**src/rtl/pc_sequencer_if.sv**
```systemverilog
// Bundle between the PC sequencer and the core: PC register feedback, fetch/hazard/redirect
// requests in; next-PC, stall, flush and debug signals out.
interface pc_sequencer_if;
  logic [63:0] pc_q;
  logic        imem_ready;
  logic        hazard_stall;
  logic        br_taken;
  logic [63:0] br_target;
  logic        exc_req;
  logic [63:0] exc_vector;
  logic [63:0] pc_d;
  logic        pc_stall;
  logic        fetch_valid;
  logic        if_id_flush;
  logic        id_ex_flush;
  logic        exc_ack;
  logic [15:0] redirect_count;
  logic [1:0]  state;

  // valid/ready: a fetch completes only in a cycle where imem_ready=1 and fetch_valid=1;
  // redirect requests are level-sampled each cycle and need no ready.
  modport slave (
    input  pc_q, imem_ready, hazard_stall, br_taken, br_target, exc_req, exc_vector,
    output pc_d, pc_stall, fetch_valid, if_id_flush, id_ex_flush, exc_ack,
           redirect_count, state
  );

  modport master (
    output pc_q, imem_ready, hazard_stall, br_taken, br_target, exc_req, exc_vector,
    input  pc_d, pc_stall, fetch_valid, if_id_flush, id_ex_flush, exc_ack,
           redirect_count, state
  );
endinterface

```
**src/rtl/pc_sequencer.sv**
```systemverilog
// Next-PC selection and stall/flush control for the 64-bit program-counter register.
// Outputs are combinational from state and inputs; the PC register supplies the latency.
module pc_sequencer #(
    parameter logic [63:0] RESET_VECTOR = 64'h0,
    parameter int          PC_STEP      = 4,
    parameter int          FLUSH_CYCLES = 2
) (
    input logic           clk,
    input logic           rst_n,
    pc_sequencer_if.slave bus
);

    typedef enum logic [1:0] {BOOT = 2'd0, RUN = 2'd1, WAIT_MEM = 2'd2, FLUSH = 2'd3} state_t;

    localparam logic [3:0]  FLUSH_LOAD = 4'(FLUSH_CYCLES);
    localparam logic [63:0] STEP       = 64'(PC_STEP);

    state_t      state_q, state_n;
    logic [3:0]  cnt_q, cnt_n;
    logic [15:0] rcount_q;
    logic        redir_exc, redir_br;
    logic [63:0] pc_d;
    logic        pc_stall, fetch_valid, if_id_flush, id_ex_flush, exc_ack;

    always_comb begin
        pc_d        = bus.pc_q;
        pc_stall    = 1'b1;
        fetch_valid = 1'b0;
        if_id_flush = 1'b0;
        id_ex_flush = 1'b0;
        exc_ack     = 1'b0;
        redir_exc   = 1'b0;
        redir_br    = 1'b0;
        state_n     = state_q;
        cnt_n       = cnt_q;
        case (state_q)
            BOOT: begin
                pc_d     = RESET_VECTOR;
                pc_stall = 1'b0;
                state_n  = RUN;
            end
            RUN: begin
                if (bus.exc_req)           redir_exc = 1'b1;
                else if (bus.br_taken)     redir_br  = 1'b1;
                else if (bus.hazard_stall) id_ex_flush = 1'b1;
                else if (!bus.imem_ready)  state_n = WAIT_MEM;
                else begin
                    pc_d        = bus.pc_q + STEP;
                    pc_stall    = 1'b0;
                    fetch_valid = 1'b1;
                end
            end
            WAIT_MEM: begin
                // hazard_stall is not consulted: nothing new is in decode
                if (bus.exc_req)       redir_exc = 1'b1;
                else if (bus.br_taken) redir_br  = 1'b1;
                else if (bus.imem_ready) begin
                    pc_d        = bus.pc_q + STEP;
                    pc_stall    = 1'b0;
                    fetch_valid = 1'b1;
                    state_n     = RUN;
                end
            end
            FLUSH: begin
                // branches and hazards here come from the squashed path
                if_id_flush = 1'b1;
                if (bus.exc_req) redir_exc = 1'b1;
                else if (cnt_q <= 4'd1) begin
                    cnt_n   = 4'd0;
                    state_n = RUN;
                end else begin
                    cnt_n = cnt_q - 4'd1;
                end
            end
            default: state_n = BOOT;
        endcase

        if (redir_exc || redir_br) begin
            pc_d        = redir_exc ? bus.exc_vector : bus.br_target;
            pc_stall    = 1'b0;
            if_id_flush = 1'b1;
            id_ex_flush = 1'b1;
            exc_ack     = redir_exc;
            state_n     = FLUSH;
            cnt_n       = FLUSH_LOAD;
        end
    end

    always_ff @(posedge clk or negedge rst_n) begin
        if (!rst_n) begin
            state_q  <= BOOT;
            cnt_q    <= 4'd0;
            rcount_q <= 16'd0;
        end else begin
            state_q <= state_n;
            cnt_q   <= cnt_n;
            if (redir_exc || redir_br) rcount_q <= rcount_q + 16'd1;
        end
    end

    assign bus.pc_d           = pc_d;
    assign bus.pc_stall       = pc_stall;
    assign bus.fetch_valid    = fetch_valid;
    assign bus.if_id_flush    = if_id_flush;
    assign bus.id_ex_flush    = id_ex_flush;
    assign bus.exc_ack        = exc_ack;
    assign bus.redirect_count = rcount_q;
    assign bus.state          = state_q;

endmodule

```
**src/flat_wrapper.sv**
```systemverilog
// flat-port wrapper written by rule: the top's interface ports become plain ports
module pc_sequencer_flat 
#(
    parameter logic [63:0] RESET_VECTOR = 64'h0,
    parameter int          PC_STEP      = 4,
    parameter int          FLUSH_CYCLES = 2
)
  (clk, rst_n, bus_pc_q, bus_imem_ready, bus_hazard_stall, bus_br_taken, bus_br_target, bus_exc_req, bus_exc_vector, bus_pc_d, bus_pc_stall, bus_fetch_valid, bus_if_id_flush, bus_id_ex_flush, bus_exc_ack, bus_redirect_count, bus_state);
  pc_sequencer_if bus_i ();
  input logic clk;
  input logic rst_n;
  input wire logic [$bits(bus_i.pc_q)-1:0] bus_pc_q;
  input wire logic [$bits(bus_i.imem_ready)-1:0] bus_imem_ready;
  input wire logic [$bits(bus_i.hazard_stall)-1:0] bus_hazard_stall;
  input wire logic [$bits(bus_i.br_taken)-1:0] bus_br_taken;
  input wire logic [$bits(bus_i.br_target)-1:0] bus_br_target;
  input wire logic [$bits(bus_i.exc_req)-1:0] bus_exc_req;
  input wire logic [$bits(bus_i.exc_vector)-1:0] bus_exc_vector;
  output wire logic [$bits(bus_i.pc_d)-1:0] bus_pc_d;
  output wire logic [$bits(bus_i.pc_stall)-1:0] bus_pc_stall;
  output wire logic [$bits(bus_i.fetch_valid)-1:0] bus_fetch_valid;
  output wire logic [$bits(bus_i.if_id_flush)-1:0] bus_if_id_flush;
  output wire logic [$bits(bus_i.id_ex_flush)-1:0] bus_id_ex_flush;
  output wire logic [$bits(bus_i.exc_ack)-1:0] bus_exc_ack;
  output wire logic [$bits(bus_i.redirect_count)-1:0] bus_redirect_count;
  output wire logic [$bits(bus_i.state)-1:0] bus_state;
  assign bus_i.pc_q = bus_pc_q;
  assign bus_i.imem_ready = bus_imem_ready;
  assign bus_i.hazard_stall = bus_hazard_stall;
  assign bus_i.br_taken = bus_br_taken;
  assign bus_i.br_target = bus_br_target;
  assign bus_i.exc_req = bus_exc_req;
  assign bus_i.exc_vector = bus_exc_vector;
  assign bus_pc_d = bus_i.pc_d;
  assign bus_pc_stall = bus_i.pc_stall;
  assign bus_fetch_valid = bus_i.fetch_valid;
  assign bus_if_id_flush = bus_i.if_id_flush;
  assign bus_id_ex_flush = bus_i.id_ex_flush;
  assign bus_exc_ack = bus_i.exc_ack;
  assign bus_redirect_count = bus_i.redirect_count;
  assign bus_state = bus_i.state;
  pc_sequencer #(.RESET_VECTOR(RESET_VECTOR), .PC_STEP(PC_STEP), .FLUSH_CYCLES(FLUSH_CYCLES)) u_core (.clk(clk), .rst_n(rst_n), .bus(bus_i));
endmodule
```
**config.mk**
```make
export PLATFORM = asap7
export DESIGN_NAME = pc_sequencer_flat
export DESIGN_NICKNAME = d
export VERILOG_FILES = /design/src/rtl/pc_sequencer_if.sv /design/src/rtl/pc_sequencer.sv /design/src/flat_wrapper.sv
export SDC_FILE = /design/constraint.sdc
export NUM_CORES = 1
export LEC_CHECK = 0
export BUFFER_PORTS_ARGS = -buffer_cell BUFx2_ASAP7_75t_R
export CAP_MARGIN = 20
export CORE_ASPECT_RATIO = 0.75
export CORE_MARGIN = 1
export CORE_UTILIZATION = 51
export CORNER = TC
export DETAILED_ROUTE_END_ITERATION = 10
export PLACE_DENSITY = 0.85
export SYNTH_ARGS = -nofsm -noshare
export SYNTH_HDL_FRONTEND = slang
export SYNTH_SLANG_ARGS = --single-unit
```
**constraint.sdc**
```tcl
# times in ps, capacitances in fF
create_clock -name clk -period 540 [get_ports clk]
set_input_delay 108 -clock clk [delete_from_list [all_inputs] [get_ports clk]]
set_output_delay 108 -clock clk [all_outputs]
set_load 2 [all_outputs]
```
Yosys cells after proc, flatten, opt, wreduce, memory -nomap -nowiden
Index checks and enable logic that the tools add are counted.
{"block": "op_classes", "addsub": 3, "n_lt_le_gt_ge": 1, "n_eq_ne": 13, "n_mux": 52, "reduce_logical": 7}
{"operator": "$mux W64", "count": 8}
{"operator": "$pmux W64 S3", "count": 1}
{"operator": "$add A64 B3 Y64 const B", "count": 1}
{"operator": "$mux W1", "count": 26}
{"operator": "$ne A3 B2 Y1 const B", "count": 8}
{"operator": "$mux W2", "count": 10}
{"operator": "$add A16 B1 Y16 const B", "count": 1}
{"operator": "$mux W4", "count": 4}
{"operator": "$reduce_and A9 Y1", "count": 1}
{"operator": "$pmux W2 S4", "count": 1}
{"operator": "$eq A2 B2 Y1 const B", "count": 2}
{"operator": "$le A4 B1 Y1 const B", "count": 1}
{"operator": "$sub A4 B1 Y4 const B", "count": 1}
{"operator": "$ne A3 B1 Y1 const B", "count": 1}
{"operator": "$pmux W1 S3", "count": 1}
{"operator": "$reduce_or A3 Y1", "count": 1}
{"operator": "$eq A2 B1 Y1 const B", "count": 1}
{"operator": "$logic_not A2 Y1", "count": 1}
{"operator": "$ne A2 B1 Y1 const B", "count": 1}
{"operator": "$pmux W1 S2", "count": 1}
{"operator": "$reduce_and A2 Y1", "count": 1}
{"operator": "$reduce_bool A2 Y1", "count": 1}
{"operator": "$reduce_or A2 Y1", "count": 1}
{"operator": "$logic_or A1 B1 Y1", "count": 1}
{"block": "totals", "ff_bits": 22, "in_bits": 198, "word_cells": 79}

Logic depth before layout (Yosys ltp)
Gate-level depths: netlist of run 1.
{"block": "logic_depth", "ltp_word": 7, "ltp_mapped": 9}

Worst setup path after synthesis of run 1
OpenSTA, ideal clock, no wires.
{"block": "synth_path", "path_kind": "input port to output port", "from": "input bus_pc_q[10]", "to": "output bus_pc_d[59]", "t_arrival_ps": 366.2, "required_ps": 432.0, "setup_slack_ps": 65.8, "cell_stages": 7, "path_buffers": 1, "path_cell_list": "BUFx2 AND4x2 AND4x1 AND5x1 AND5x1 NOR2x1 AO221x1"}
{"block": "synth_between", "elab_chain_cells": 7, "elab_cells_between_ends": 9, "classes_between": "add/sub: 1; mux: 8"}
{"item": "from (decl)", "line": "flat_wrapper.sv:12", "rtl": "input wire logic [$bits(bus_i.pc_q)-1:0] bus_pc_q;"}
{"item": "$add A64 B3 Y64 *", "line": "pc_sequencer.sv:48, pc_sequencer.sv:58"}
{"item": "$mux W64 *", "line": "pc_sequencer.sv:46, pc_sequencer.sv:57"}
{"item": "$mux W64", "line": "pc_sequencer.sv:45", "rtl": "else if (bus.hazard_stall) id_ex_flush = 1'b1;"}
{"item": "$mux W64", "line": "pc_sequencer.sv:44", "rtl": "else if (bus.br_taken) redir_br = 1'b1;"}
{"item": "$mux W64", "line": "pc_sequencer.sv:43", "rtl": "if (bus.exc_req) redir_exc = 1'b1;"}
{"item": "$pmux W64 S3 *", "line": "pc_sequencer.sv:36", "rtl": "case (state_q)"}
{"item": "$mux W64 *", "line": "pc_sequencer.sv:78", "rtl": "if (redir_exc || redir_br) begin"}
{"item": "to (decl)", "line": "flat_wrapper.sv:19", "rtl": "output wire logic [$bits(bus_i.pc_d)-1:0] bus_pc_d;"}
Mark *: on every way between the ends. The rest lies on a longest branch, timed or not.

Worst setup path after layout of run 1
{"block": "layout_path", "from": "input bus_pc_q[2]", "to": "output bus_pc_d[35]"}
Same word-level chain as after synthesis.

==> results_dict.tcl, run 1 <==
set metrics [dict create \
    final_cells 1131 \
    num-nets-final 1250 \
    start_kind "primary input" \
    via_per_inst 8.75 \
    min_path_type "primary input to asynchronous set/reset pin" \
    synth_cell_types 37 \
    synth_area_leader_cell "AO21x1" \
    status "finished, final reports clean" \
    fmax_mhz 1910 \
    grtUsageTotal 0.160 \
    yosysMostFrequentCell "AO21x1" \
    wl_per_cell_um 2.62 \
    fin_crit_sh 0.972 \
    wl_um 2960 \
    synth_warnings 1 \
    crit_type "primary input to output pin" \
    final_hold_viol_count 0 \
    die_height_um 12.9 \
    hold_buffers 0 \
    cts_buffers 3 \
    synthXorXnorAreaFrac 0.0299 \
    cts_root_buf "BUFx4" \
    drtIter0Drc 343 \
    ios 285 \
    post-cts-setup-buffer-count 0 \
    r2r_slack_ps 128 \
    power_density_mw_per_mm2 3890 \
    diodes 0 \
    syn_area_um2 81.0 \
    hpwl_um 2360 \
    clkPwrFrac 0.077 \
    critPathRequiredTime_ps 432 \
    setup_viol 0 \
    crit_path_max_incr_delay_ps 64 \
    rsz0062_at_grt "false" \
    synth-compound-area-share 0.348 \
    synth_top_flop_cell "DFFASRHQNx1" \
    ys_seq_elements 22 \
    combPwrFrac 0.740 \
    fin_crit_ps 525 \
    grt_max_degree 72 \
    p_leak_nw 82.6 \
    seqPwrFrac 0.183 \
    syn_inst 778 \
    synth_commonest_cells "104 x AO21x1, 100 x AND3x1, 73 x AND4x1" \
    gp_congestion 0.655 \
    clock_latency_ps 53 \
    end_kind "output pin" \
    core_area_um2 156 \
    grt-ovfl-total 0 \
    netlist.area_leader.share 0.112 \
    dr.pass1.iters 6 \
    rows 40 \
    die_area_um2 214 \
    maxSlewHeadroom 0.564 \
    grt_pass1_vias 8675 \
    clkTransAtPathRegs_ps 24 \
    numPortBuffers 284 \
    synth_comb_area_leader "simple AND/OR/NAND/NOR gates" \
    avgSynthCellArea_um2 0.104 \
    synthSimpleGateAreaFrac 0.426 \
    h-tree-depth 1 \
    switching_share 0.456 \
    clockBufferDepth 2 \
    dp_cells 1127 \
    ys_seq_area_frac 0.103 \
    synthAdderAreaFrac 0 \
    layout-drive-gt1-share 0.428 \
    async_reset_ff_frac 1.00 \
    grt_pass1_wl_um 4450 \
    clock_skew_ps 2.67 \
    synth_area_leaders "AO21x1 11%, AND3x1 11%, DFFASRHQNx1 10%, AND4x1 9.2%, AND5x1 5.5%" \
    start_util 0.518 \
    crit_fanout 8 \
    drc 0 \
    ant_nets 0 \
    cts_tree "built" \
    dieWidth_um 16.5 \
    peakVddDrop_mv 1.44 \
    p_switching_mw 0.183 \
    cp.arrival_ps 417 \
    timing.final.max_slew_violations 0 \
    clock_sinks 22 \
    area_delta_synth_final_pct 27.7 \
    tightest_slew_ps 139 \
    crit_slowest_cell "AND5x1" \
    path_cells "BUFx2 -> AND5x1 -> BUFx3 -> AND4x1 -> AND4x1 -> AOI211x1 -> OR3x1 -> OA21x2 -> BUFx2" \
    p_int_mw 0.218 \
    cts_resized 0 \
    drv_cap 0 \
    via_count 9897 \
    tns_ps 0 \
]
[layer usage]
metal  routed length (um)  global-route usage  share of wire  vias up
M2                    878               0.363           0.30     4888
M7                      0                   0              0        -
M1                      -                   -              -     3515
M4                    636              0.0772           0.21      222
M3                   1280               0.295           0.43     1272
M5                    171              0.0461          0.058        0
M6                      0                   0              0        0
[worst max-delay path, delay by kind of cell]
kind	cells	cell delay, ps
AND/OR/NAND/NOR	4	186
buffers and inverters	3	79
AO/OA/AOI/OAI	2	41
[power groups by stage]
stage | clock network [mW] | logic, mW | registers, mW
after CTS | 0.0309 | 0.296 | 0.0733
after global routing | 0.0324 | 0.309 | 0.0748
after detailed placement | 0 | 0.295 | 0.0746
after global placement | 0 | 0.293 | 0.0742
final | 0.0309 | 0.297 | 0.0736
after floorplan | 0 | 0.206 | 0.0721
[final cells by class]
type                            instances  area (um2)
Tie cell                               22       0.962
Multi-Input combinational cell        625        65.1
Fill cell                             944        52.9
Clock buffer                            4       0.481
Inverter                               71        3.11
Timing Repair Buffer                  307        23.1
Sequential cell                        22        8.34
Tap cell                               80        2.33
[through the flow]
step                      setup slack, ps  hold WS (ps)  total power, mW  utilization  cell area (um2)
final                                15.1          62.3            0.402        0.662              103
after CTS                            21.2          64.9            0.400        0.662              103
after detailed placement             21.2          66.2            0.370        0.658              103
after global routing                 8.06          65.0            0.416        0.662              103
after global placement               24.9          65.6            0.367        0.658              103
after floorplan                      65.8          61.8            0.278            -             81.9
[cell families after synthesis]
| family | count (synthesis) |
|---|---|
| flops | 22 |
| compound gates | 254 |
| xor+xnor | 15 |
| buf+inv | 130 |
| other cells | 1 |
| simple gates | 356 |
[registers in the layout, summed over array words and instances (netlist names)]
name,flops
u_core.bus.redirect_count,16
u_core.bus.state,2
u_core.cnt_q,4
[path summary, 6_finish.rpt]
check	start	endpoint	depth (start not counted)
worst max-delay path	bus_pc_q[2]	bus_pc_d[35]	9
worst min-delay path	rst_n	u_core.bus.redirect_count[4]$_DFFE_PN0P_	1
worst max register to register	u_core.bus.state[0]$_DFFE_PN0P_	u_core.bus.redirect_count[15]$_DFFE_PN0P_	8
worst min register to register	u_core.bus.redirect_count[15]$_DFFE_PN0P_	u_core.bus.redirect_count[15]$_DFFE_PN0P_	2
max in group asynchronous	rst_n	u_core.bus.redirect_count[14]$_DFFE_PN0P_	1
min in group clk	u_core.bus.redirect_count[15]$_DFFE_PN0P_	u_core.bus.redirect_count[15]$_DFFE_PN0P_	2
[cells in the final DEF (no fill, tap or decap), types with 2 or more instances in the layout]
master       Yosys  layout
BUFx2           55     284
AO21x1         104     104
AND3x1         100     100
AND4x1          73      73
INVx1           71      71
AND2x2          47      47
AND5x1          38      38
OA21x2          33      33
OA211x2         25      25
OR3x1           25      25
NAND2x1         23      23
DFFASRHQNx1     22      22
TIEHIx1          1      22
OAI21x1         19      19
AOI21x1         18      18
BUFx3            4      18
AO221x1         14      14
OR4x1           14      14
NOR2x1          13      13
XNOR2x2         12      12
AOI211x1         9       9
AO22x1           9       9
NOR3x1           7       7
OA22x2           7       7
OR2x2            7       7
NAND3x1          5       5
AO32x1           4       4
BUFx6f           0       4
OA31x2           3       3
AOI22x1          3       3
OAI22x1          3       3
OR5x1            3       3
BUFx4            0       3
XOR2x2           2       2
Power figures use the tool's default switching activity.
==> run 2, diff against run 1 <==
--- a/config.mk
+++ b/config.mk
@@ -5,11 +5,12 @@
 export SDC_FILE = /design/constraint.sdc
 export NUM_CORES = 1
 export LEC_CHECK = 0
+export ABC_AREA = 1
 export BUFFER_PORTS_ARGS = -buffer_cell BUFx2_ASAP7_75t_R
 export CAP_MARGIN = 20
 export CORE_ASPECT_RATIO = 0.75
 export CORE_MARGIN = 1
-export CORE_UTILIZATION = 51
+export CORE_UTILIZATION = 52
 export CORNER = TC
 export DETAILED_ROUTE_END_ITERATION = 10
 export PLACE_DENSITY = 0.85
==> run 2 against run 1 <==
Against the previous run:
- clock skew increased by 0.48 ps
- critical path depth increased by 2
- total power up 77%
- final area rose by 14%
- wire length up 17%
- clock power about the same
- register-to-register slack better by 11 ps
- sequential share of layout area down 0.98 points
- first-iteration DRC count down 22%
- utilization grew 0.81 points
- largest cell class unchanged
==> results_dict.tcl, run 2 <==
set metrics [dict create \
    status "finished, final reports clean" \
    ios 285 \
    final_cell_mix "284 x BUFx2, 134 x NAND2x1, 122 x INVx1, 101 x AND3x1, 83 x AO21x1" \
    crit_type "flop to output pin" \
    critPathTopFamily "simple AND/OR/NAND/NOR gates" \
    num-nets-final 1439 \
    cts_resized 0 \
    regArea_um2 8.34 \
    layout-drive-gt1-share 0.348 \
    avgSynthCellArea_um2 0.0988 \
    final_hold_viol_count 0 \
    netlist.area_leader.share 0.124 \
    grt_pass1_vias 9545 \
    hpwl_um 2840 \
    dr.pass1.iters 4 \
    drc 0 \
    tns_ps 0 \
    drtIter0Drc 266 \
    syn_area_um2 94.4 \
    tightest_slew_ps 127 \
    synth_cell_types 34 \
    crit_buf_inv 4 \
    synth_area_leader_cell "NAND2x1" \
    timing.final.max_slew_violations 0 \
    die_height_um 13.7 \
    diodes 0 \
    path_cells "BUFx3 -> NAND2x2 -> INVx1 -> NOR2x1 -> AND2x2 -> INVx1 -> OR4x1 -> NOR2x1 -> AOI21x1 -> AOI21x1 -> BUFx2" \
    cp.arrival_ps 422 \
    crit_slowest_cell "DFFASRHQNx1" \
    place_ws_ps 33.0 \
    setup_viol 0 \
    synth_warnings 1 \
    numPortBuffers 284 \
    multiInputGateArea_um2 77.2 \
    clock_skew_ps 3.16 \
    area_delta_synth_final_pct 24.6 \
    via_count 10584 \
    clockBufferDepth 2 \
    h-tree-depth 1 \
    grt_pass1_wl_um 5060 \
    ys_seq_elements 22 \
    route.m3.wl_um 1370 \
    clkTransAtPathRegs_ps 24 \
    wl_um 3450 \
    peakVddDrop_mv 4.35 \
    end_kind "output pin" \
    syn_inst 956 \
    cts_root_buf "BUFx4" \
    via_per_inst 7.99 \
    fillers 1054 \
    crit_fanout 14 \
    synth_top_flop_cell "DFFASRHQNx1" \
    rows 42 \
    ant_nets 0 \
    cts_buffers 3 \
    grt-ovfl-total 0 \
    gp_congestion 0.683 \
    wl_m4_um 859 \
    grt_max_degree 71 \
    crit_path_max_incr_delay_ps 68 \
    cts_tree "built" \
    clock_latency_ps 53 \
    min_path_type "primary input to asynchronous set/reset pin" \
    start_kind "flop" \
    wl_m2_um 1040 \
    largest_reg_flops 16 \
    mostFrequentLayoutCell "BUFx2" \
    critPathRequiredTime_ps 432 \
    clock_sinks 22 \
    maxSlewHeadroom 0.602 \
    core_area_um2 176 \
    drv_cap 0 \
    fin_crit_sh 0.981 \
    start_util 0.537 \
    wl_per_cell_um 2.61 \
    p_leak_nw 87.7 \
    setup_slack_ps 10.0 \
    rsz0062_at_grt "false" \
    ys_seq_area_frac 0.0883 \
    synth_commonest_cells "134 x NAND2x1, 122 x INVx1, 101 x AND3x1" \
    async_reset_ff_frac 1.00 \
    die_area_um2 240 \
    grtUsageTotal 0.168 \
    power_density_mw_per_mm2 6060 \
    fmax_mhz 1890 \
    dieWidth_um 17.6 \
    synth_area_leaders "NAND2x1 12%, AOI21x1 9.8%, AND3x1 9.4%, DFFASRHQNx1 8.8%, AO21x1 7.7%" \
    yosysMostFrequentCell "NAND2x1" \
    fin_crit_ps 530 \
]
[run 2: cell count changes after synthesis, moves of 21 or more]
| cell | change |
|---|---|
| NAND2x1 | +111 |
| AOI21x1 | +61 |
| NOR2x1 | +53 |
| INVx1 | +51 |
| AND5x1 | -35 |
| OAI21x1 | +35 |
| AO21x1 | -21 |
[run 2: per-stage QoR]
stage | utilization | hold WS, ps | cell area [um2] | instances | total power [mW]
after global placement | 0.666 | 66.4 | 117 | 1318 | 0.666
after global routing | 0.670 | 63.1 | 118 | 1324 | 0.735
after CTS | 0.669 | 64.0 | 118 | 1322 | 0.703
after detailed placement | 0.666 | 67.5 | 117 | 1318 | 0.671
final | 0.670 | 63.9 | 118 | 1324 | 0.713
after floorplan | - | 63.4 | 95.4 | 977 | 0.513
[run 2: cell type report]
cell class | count | area share
Multi-Input combinational cell | 762 | 0.656
Timing Repair Buffer | 303 | 0.193
Sequential cell | 22 | 0.0709
Inverter | 127 | 0.0478
Tap cell | 84 | 0.0208
Tie cell | 22 | 0.00818
Clock buffer | 4 | 0.00409
[run 2: path summary, 6_finish.rpt]
check / from / end / slack (ps) / cells past startpoint
max: u_core.bus.state[1]$_DFFE_PN0P_ / bus_pc_d[57] / 10 / 11
max reg2reg: u_core.bus.state[0]$_DFFE_PN0P_ / u_core.bus.redirect_count[14]$_DFFE_PN0P_ / 139 / 10
min reg2reg: u_core.cnt_q[3]$_DFFE_PN0P_ / u_core.cnt_q[3]$_DFFE_PN0P_ / 67 / 2
max in group asynchronous: rst_n / u_core.bus.redirect_count[0]$_DFFE_PN0P_ / 451 / 1
min in group clk: u_core.cnt_q[3]$_DFFE_PN0P_ / u_core.cnt_q[3]$_DFFE_PN0P_ / 67 / 2
min: rst_n / u_core.bus.redirect_count[13]$_DFFE_PN0P_ / 64 / 1
[run 2: metal layers]
layer,vias up,global-route usage,share of wire
M3,1274,0.287,0.40
M1,3873,-,-
M6,0,0,0
M5,2,0.0458,0.053
M4,194,0.102,0.25
M2,5241,0.393,0.30
M7,-,0,0
[run 2: cells by family after synthesis]
kind of cell / after synthesis / share of synthesized area
AOI/OAI and AO/OA: 296 / 0.342
xor gates and xnor gates: 13 / 0.0221
buffers and inverters: 171 / 0.0940
DFF: 22 / 0.0883
other: 1 / 0.000463
and+or+nand+nor: 453 / 0.453
[run 2: power breakdown]
part | internal [mW] | switching (mW) | total [mW]
Clock | 0.0163 | 0.0147 | 0.0310
Sequential | 0.0617 | 0.0149 | 0.0766
Combinational | 0.249 | 0.356 | 0.606
[run 2: what timing repair did]
action	CTS	global route
setup buffers	0	2
hold buffers	0	0
setup endpoints to repair	0	5
